**config.mk**
```make
export PLATFORM = asap7
export DESIGN_NAME = i2c_regfile
export DESIGN_NICKNAME = d
export VERILOG_FILES = /design/src/rtl/i2c_regfile.sv
export SDC_FILE = /design/constraint.sdc
export NUM_CORES = 1
export LEC_CHECK = 0
export BUFFER_PORTS_ARGS = -buffer_cell BUFx2_ASAP7_75t_R
export CORE_ASPECT_RATIO = 2
export CORE_UTILIZATION = 55
export CORNER = TC
export CTS_CLUSTER_SIZE = 40
export DETAILED_ROUTE_END_ITERATION = 6
export PLACE_DENSITY = 0.81
export SLEW_MARGIN = 20
export SYNTH_ARGS = -nofsm -noshare
export SYNTH_HDL_FRONTEND = slang
export SYNTH_SLANG_ARGS = --single-unit
```
**constraint.sdc**
```tcl
# times in ps, capacitances in fF
create_clock -name clk -period 710 [get_ports clk]
set_input_delay 71 -clock clk [delete_from_list [all_inputs] [get_ports clk]]
set_output_delay 71 -clock clk [all_outputs]
set_load 0.5 [all_outputs]
```
**src/rtl/i2c_regfile.sv**
```systemverilog
// rtl/i2c_regfile.sv - pointer-addressed register bank fed by the i2c slave byte stream.
// Optional readback port pair enabled by I2C_REGFILE_READBACK_EN.
module i2c_regfile #(
    parameter int         NUM_REGS  = 8,
    parameter int         PTR_W     = 3,
    parameter logic [7:0] RESET_VAL = 8'h00
) (
    input  logic                  clk,
    input  logic                  reset,
    input  logic [7:0]            data,
    input  logic                  data_valid_i,
    input  logic                  start,
    input  logic                  stop,
`ifdef I2C_REGFILE_READBACK_EN
    input  logic                  rd_ack_i,
    output logic [7:0]            rd_data_o,
`endif
    output logic [NUM_REGS*8-1:0] regs_o,
    output logic [PTR_W-1:0]      ptr_o,
    output logic                  wr_strobe_o,
    output logic [PTR_W-1:0]      wr_addr_o,
    output logic [7:0]            wr_data_o,
    output logic                  err_o,
    output logic                  busy_o
);

    typedef enum logic [1:0] {IDLE, PTR, DATA, DROP} state_t;

    state_t     state, state_nxt;
    logic [7:0] regs [NUM_REGS];
    logic       in_range;
    logic       do_write, do_load, do_err, rd_step;

    assign in_range = ({24'd0, data} < NUM_REGS);

    always_comb begin
        do_write = 1'b0;
        do_load  = 1'b0;
        do_err   = 1'b0;
        rd_step  = 1'b0;
        // A START in the same cycle as a byte always discards the byte.
        if (!start) begin
            do_write = data_valid_i && (state == DATA);
            do_load  = data_valid_i && (state == PTR) && in_range;
            do_err   = data_valid_i && (state == PTR) && !in_range;
`ifdef I2C_REGFILE_READBACK_EN
            rd_step  = rd_ack_i && !data_valid_i && ((state == PTR) || (state == DATA));
`endif
        end
    end

    always_comb begin
        state_nxt = state;
        if (start) begin
            state_nxt = PTR;
        end else begin
            case (state)
                PTR: begin
                    if (do_load || rd_step) state_nxt = DATA;
                    else if (do_err)        state_nxt = DROP;
                end
                default: state_nxt = state;
            endcase
            // The byte accompanying STOP is still processed above; only the state is overridden.
            if (stop && (state != IDLE)) state_nxt = IDLE;
        end
    end

    always_ff @(posedge clk or posedge reset) begin
        if (reset) begin
            state       <= IDLE;
            ptr_o       <= '0;
            wr_strobe_o <= 1'b0;
            wr_addr_o   <= '0;
            wr_data_o   <= 8'h00;
            err_o       <= 1'b0;
            for (int i = 0; i < NUM_REGS; i++) regs[i] <= RESET_VAL;
        end else begin
            state       <= state_nxt;
            wr_strobe_o <= do_write;
            if (start)       err_o <= 1'b0;
            else if (do_err) err_o <= 1'b1;
            if (do_load) ptr_o <= data[PTR_W-1:0];
            if (do_write) begin
                regs[ptr_o] <= data;
                wr_addr_o   <= ptr_o;
                wr_data_o   <= data;
            end
            // Power-of-two bank: natural overflow of the pointer gives the wrap.
            if (do_write || rd_step) ptr_o <= ptr_o + PTR_W'(1);
        end
    end

    for (genvar g = 0; g < NUM_REGS; g++) begin : g_flat
        assign regs_o[8*g +: 8] = regs[g];
    end

    assign busy_o = (state != IDLE);

`ifdef I2C_REGFILE_READBACK_EN
    assign rd_data_o = regs[ptr_o];
`endif

endmodule

```
==> run metrics, run 1 <==
Std-Cell Rows=52; power per cell area=4377 mW/mm^2; reg-to-reg critical path endpoint=regs_o[15]$_DFFE_PP0P_; DR pass1 iterations=3; antenna viol nets, final=0; Buf/Inv on CP=1; post-CTS setup buffer count=0; Compound-Gate Fraction of Synth Area=23.03%; Final TNS setup=0 ps; Vias=3993; GRT Resource Usage Total=10.40%; reg2reg setup slack=365 ps; gr busiest metal=M3; Tmin final=345.1 ps; sequential fraction of the synthesis area=55.99%; largest stage delay on the critical path=134 ps; RSZ-0062 raised after global routing=no; Max Root-Sink Buffers=2; simple logic cell fraction of the synthesized area=10.06%; Fin. Hold Viols=0; Hold-fix buffers, CTS=0; post-CTS sizing=0; DRC errors left=0; CTS HTree Levels=3; layout cell share with drive strength beyond 1=36.05%; GR Overflow Total=0; Rel. slew slack=39.33%; worst skew pair latency=62 ps; clk sinks=82; largest net degree at the start of global routing=65; register bit count reported by yosys=82; initial core utilization=55.90%; CP arrival=391 ps; Synth cell types=26; Die X=9.104 um; Reg2Reg Launch Point=ptr_o[0]$_DFFE_PP0P_; final wirelength=1203 um; dpl hpwl=872.1 um; number of port buffers=93; Hold WC Path Type=in2async; first-pass GRT wire length=1895 um; synthesized-area fraction occupied by adder cells=0%; Worst path top cell family by delay=flip-flops; clock slew at reported path FFs=24 ps; 1st-iter DRT viols=65; Worst Tran Pin Value=194.1 ps; CP Launch Type=flop; Max Freq=2898 MHz; n_diodes=0; Die H=16.21 um; worst slack at placement=371.0 ps; largest family of logic cells by synthesized area=compound AO/OA/AOI/OAI gates; YS warnings=1; Mapped Cells=387; CP max FO=26; CTS tree=built; area grow syn2layout=24.08%; overall power=0.0003016 W; Via-to-Cell Ratio=6.087; Leakage Power=51.43 nW; CTS buffer count=9; Clock Skews=3.679 ps; final slew viol count=0; worst vdd ir=0.001232 V; R2R depth=4; # setup viols final=0; endpoint type of the worst setup path=flop; die area=147.6 um^2; max-cap viol count=0; CTS root buf=BUFx4; number of I/O pins=94; status=finished clean; final worst slack=364.9 ps; GR Util M2=19.97%; M4 Track Usage GR=3.394%; CP cell instances=INVx1 > AND3x1 > NAND2x1 > OA21x2; routed length per instance=1.834 um; placed inst area=66.82 um^2; number of global-route vias before repair=3853; xor-xnor portion of the synthesized cell area=0%; GPL Wtd Cong=0.5634; final net count=560; synthesized area=55.52 um^2; Finished Cell Area=68.89 um^2; core area=99.32 um^2; launch point of the worst path=ptr_o[0]$_DFFE_PP0P_; Crit Path Category=reg2reg; Crit-path slowest cell=DFFASRHQNx1; M3 usage=23.35%; period utilisation layout=48.60%; Crit path required time=756 ps; Syn Area/Cell=0.1435 um^2
==> cell type report <==
cell class	instances	area [um^2]
clock buffer	16	2.070
fill	522	30.43
inverter	87	3.878
multi-input combinational	191	18.37
sequential	82	31.08
tap	104	3.033
tie	82	3.587
timing repair buffer	94	6.867
==> power breakdown <==
part           leakage [nW]  internal (W)  switching, W
sequential             12.6      0.000115     0.0000126
clock                  2.64     0.0000534     0.0000434
combinational          36.2     0.0000392     0.0000378
total                  51.4      0.000208     0.0000937
==> worst max-delay path by stage <==
stage	to	slack, ps	depth (start not counted)
detailed placement	regs_o[9]$_DFFE_PP0P_	371	4
global placement	regs_o[9]$_DFFE_PP0P_	379	4
CTS	regs_o[9]$_DFFE_PP0P_	366	4
global route	regs_o[15]$_DFFE_PP0P_	346	4
finish	regs_o[15]$_DFFE_PP0P_	365	4
floorplan	ptr_o[0]$_DFFE_PP0P_	424	6
==> layer usage <==
layer  part of all wire (%)  wire [um]  vias to the layer above
M1                        -          -                     1476
M7                        0          0                        -
M6                        0          0                        0
M2                       28        339                     2158
M5                      4.7         57                        0
M3                       56        673                      287
M4                       11        132                       72
==> cells in the mapped netlist <==
master / instances / area [um^2]
INVx2: 2 / 0.1166
INVx3: 1 / 0.07290
DFFASRHQNx1: 82 / 31.08
NAND3x1: 2 / 0.3208
AOI21x1: 2 / 0.2333
OR4x2: 1 / 0.1166
OAI22x1: 1 / 0.1458
TIEHIx1: 1 / 0.04374
OR4x1: 1 / 0.1021
NAND2x1: 12 / 1.050
OA211x2: 2 / 0.2333
AO21x1: 54 / 4.724
BUFx3: 5 / 0.4374
AND5x1: 4 / 0.4666
OR3x1: 20 / 1.750
AND2x2: 4 / 0.3499
OA21x2: 73 / 7.450
INVx1: 84 / 3.674
BUFx6f: 2 / 0.2916
NOR2x1: 3 / 0.2624
OR5x1: 3 / 0.3499
OR2x2: 5 / 0.4374
AND3x1: 2 / 0.1750
AND4x1: 2 / 0.2041
BUFx2: 18 / 1.312
BUFx4f: 1 / 0.1166
==> state kept, by name (all words and copies together), names as in the netlist <==
signal and flops:
wr_strobe_o 1, err_o 1, wr_addr_o 3, ptr_o 3
state 2, wr_data_o 8, regs_o 64
==> cell usage in the layout (no fill, tap or decap), types with 3 or more instances in the layout <==
cell type    instances
BUFx2               94
INVx1               83
DFFASRHQNx1         82
TIEHIx1             82
OA21x2              73
AO21x1              54
OR3x1               20
NAND2x1             12
BUFx4                9
OR2x2                5
BUFx8                5
AND5x1               4
AND2x2               4
NOR2x1               3
INVx2                3
OR5x1                3
==> cell families after synthesis <==
family                 after synthesis
AOI/OAI and AO/OA                  132
buffers and inverters              113
DFF                                 82
other                                1
and+or+nand+nor                     59
==> worst reg2reg max path, stage by stage (launching register included) <==
cell,delay [ps]
DFFASRHQNx1,134
INVx1,37
AND3x1,64
NAND2x1,59
OA21x2,34
==> stage by stage <==
step                      util, %  hold slack (ps)  std cells
after CTS                   69.36            20.54        656
after global routing        69.36            18.00        656
after detailed placement    67.28            60.00        640
final                       69.36            20.12        656
after floorplan                 -            56.38        468
after global placement      67.28            59.10        640
Power figures use the tool's default switching activity.
==> inputs of run 2 (changes only) <==
==> constraint.sdc (replaced) <==
# times in ps, capacitances in fF
create_clock -name clk -period 350 [get_ports clk]
set_input_delay 35 -clock clk [delete_from_list [all_inputs] [get_ports clk]]
set_output_delay 35 -clock clk [all_outputs]
set_load 0.5 [all_outputs]
==> run 2 against run 1 <==
  * Clock skew is 0.097 ps lower
  * Largest power group unchanged
  * Combinational power rose by 110%
  * Clock power is 74% higher
==> run metrics, run 2 (same netlist as run 1, synthesis figures left out) <==
Leakage Power=51.73 nW; final slew viol count=0; CP max FO=17; DR pass1 iterations=2; Clk pwr share=28.7%; endpoint type of the worst setup path=flop; worst vdd ir=0.002757 V; post-route insts no fill=664; max FFs per register=64; Crit-path slowest cell=DFFASRHQNx1; initial core utilization=55.90%; Crit Path Category=reg2reg; R2R depth=4; Worst Tran Pin Value=143.0 ps; Die H=16.21 um; Hold WC Path Type=in2reg; launch point of the worst path=state[1]$_DFFE_PP0P_; Rel. slew slack=55.31%; CP arrival=350 ps; clk sinks=82; RSZ-0062 raised after global routing=no; first-pass GRT wire length=1924 um; antenna viol nets, final=0; Std-Cell Rows=52; placed cell count=644; Max Freq=3424 MHz; core area=99.32 um^2; HP Start=data[5]; Sw Pwr=0.0001968 W; routed length per instance=1.848 um; n_diodes=0; most frequent cells in the layout=98 x BUFx2, 83 x INVx1, 82 x DFFASRHQNx1, 82 x TIEHIx1, 73 x OA21x2; Vias=4159; Tmin final=292.1 ps; GPL Wtd Cong=0.5589; placed inst area=67.23 um^2; area grow syn2layout=24.61%; period utilisation layout=83.45%; dpl hpwl=898.8 um; worst skew pair latency=63 ps; combinational share of power=28.1%; M4 Track Usage GR=2.959%; WHS Path Cells=2; CTS HTree Levels=3; CTS tree=built; largest stage delay on the critical path=85 ps; layout cell share with drive strength beyond 1=36.96%; CP cell instances=INVx1 > AND3x1 > NAND2x1 > OA21x2; Crit path required time=408 ps; final net count=568; Reg2Reg Launch Point=state[1]$_DFFE_PP0P_; largest net degree at the start of global routing=53; Buf/Inv on CP=1; CP Launch Type=flop; M3 usage=23.83%; Fin. Hold Viols=0; die area=147.6 um^2; fillcell total=575; status=finished clean; # setup viols final=0; Die X=9.104 um; final wirelength=1227 um; commonest non-fill, non-tap cell in the layout=BUFx2; Max Root-Sink Buffers=2; Clock Skews=3.582 ps; Worst path depth=4; overall power=0.0005873 W; clock slew at reported path FFs=24 ps; GR Util M2=20.95%; gr busiest metal=M3; post-CTS sizing=0; Via-to-Cell Ratio=6.264; Worst path top cell family by delay=simple AND/OR/NAND/NOR gates; number of global-route vias before repair=3884; post-CTS setup buffer count=0; Hold WS=10.36 ps; CTS root buf=BUFx4; number of I/O pins=94; GRT Resource Usage Total=10.59%; CTS buffer count=9; DRC errors left=0; sw frac=33.51%; max-cap viol count=0; power per cell area=8489 mW/mm^2; Finished Cell Area=69.18 um^2; Sequential Power Share=43.2%; Final TNS setup=0 ps; 1st-iter DRT viols=82; number of port buffers=93; Int Power=0.0003905 W; GR Overflow Total=0
-- run 2: worst reg2reg max path, stage by stage, from the launching register on --
cell,delay (ps)
DFFASRHQNx1,85
INVx1,37
AND3x1,80
NAND2x1,49
OA21x2,37
-- run 2: cell type report --
cell class / instances / area, um^2 / area share (%)
Inverter: 87 / 3.878 / 5.606
Multi-Input combinational cell: 191 / 18.37 / 26.55
Clock inverter: 4 / 0.2916 / 0.4215
Sequential cell: 82 / 31.08 / 44.93
Timing Repair Buffer: 102 / 7.567 / 10.94
Clock buffer: 12 / 1.371 / 1.981
Tie cell: 82 / 3.587 / 5.184
Tap cell: 104 / 3.033 / 4.384
-- run 2: routing by layer --
metal	routed length [um]	up-vias	share of wire (%)
M1	-	1492	-
M2	350	2250	29
M3	681	347	56
M4	141	70	11
M5	55	0	4.5
M6	0	0	0
M7	0	-	0
-- run 2: power by group through the flow --
| stage | clock, W | sequential, W | combinational, W |
|---|---|---|---|
| final | 0.000168 | 0.000254 | 0.000165 |
| after floorplan | 0 | 0.000250 | 0.000124 |
| after global placement | 0 | 0.000259 | 0.000162 |
| after CTS | 0.000168 | 0.000254 | 0.000166 |
| after global routing | 0.000176 | 0.000256 | 0.000174 |
| after detailed placement | 0 | 0.000260 | 0.000164 |
-- run 2: worst paths after layout --
path,endpoint,slack [ps]
worst max-delay path,regs_o[13]$_DFFE_PP0P_,58
worst min-delay path,regs_o[53]$_DFFE_PP0P_,10
worst max register to register,regs_o[13]$_DFFE_PP0P_,58
worst min register to register,wr_addr_o[0]$_DFFE_PP0P_,61
max in group asynchronous,regs_o[32]$_DFFE_PP0P_,219
min in group asynchronous,regs_o[52]$_DFFE_PP0P_,12
-- run 2: what timing repair did --
item                                    in CTS  in global routing
endpoints found under the hold margin       13                  0
hold buffers                                 4                  0
endpoints found under the setup margin       0                  0
-- run 2: per-stage QoR --
| stage | setup slack [ps] | util [%] |
|---|---|---|
| 4_1_cts | 61.58 | 69.66 |
| 6_report | 57.91 | 69.66 |
| 5_1_grt | 46.67 | 69.66 |
| 2_1_floorplan | 89.12 | - |
| 3_3_place_gp | 69.77 | 67.69 |
| 3_5_place_dp | 64.88 | 67.69 |
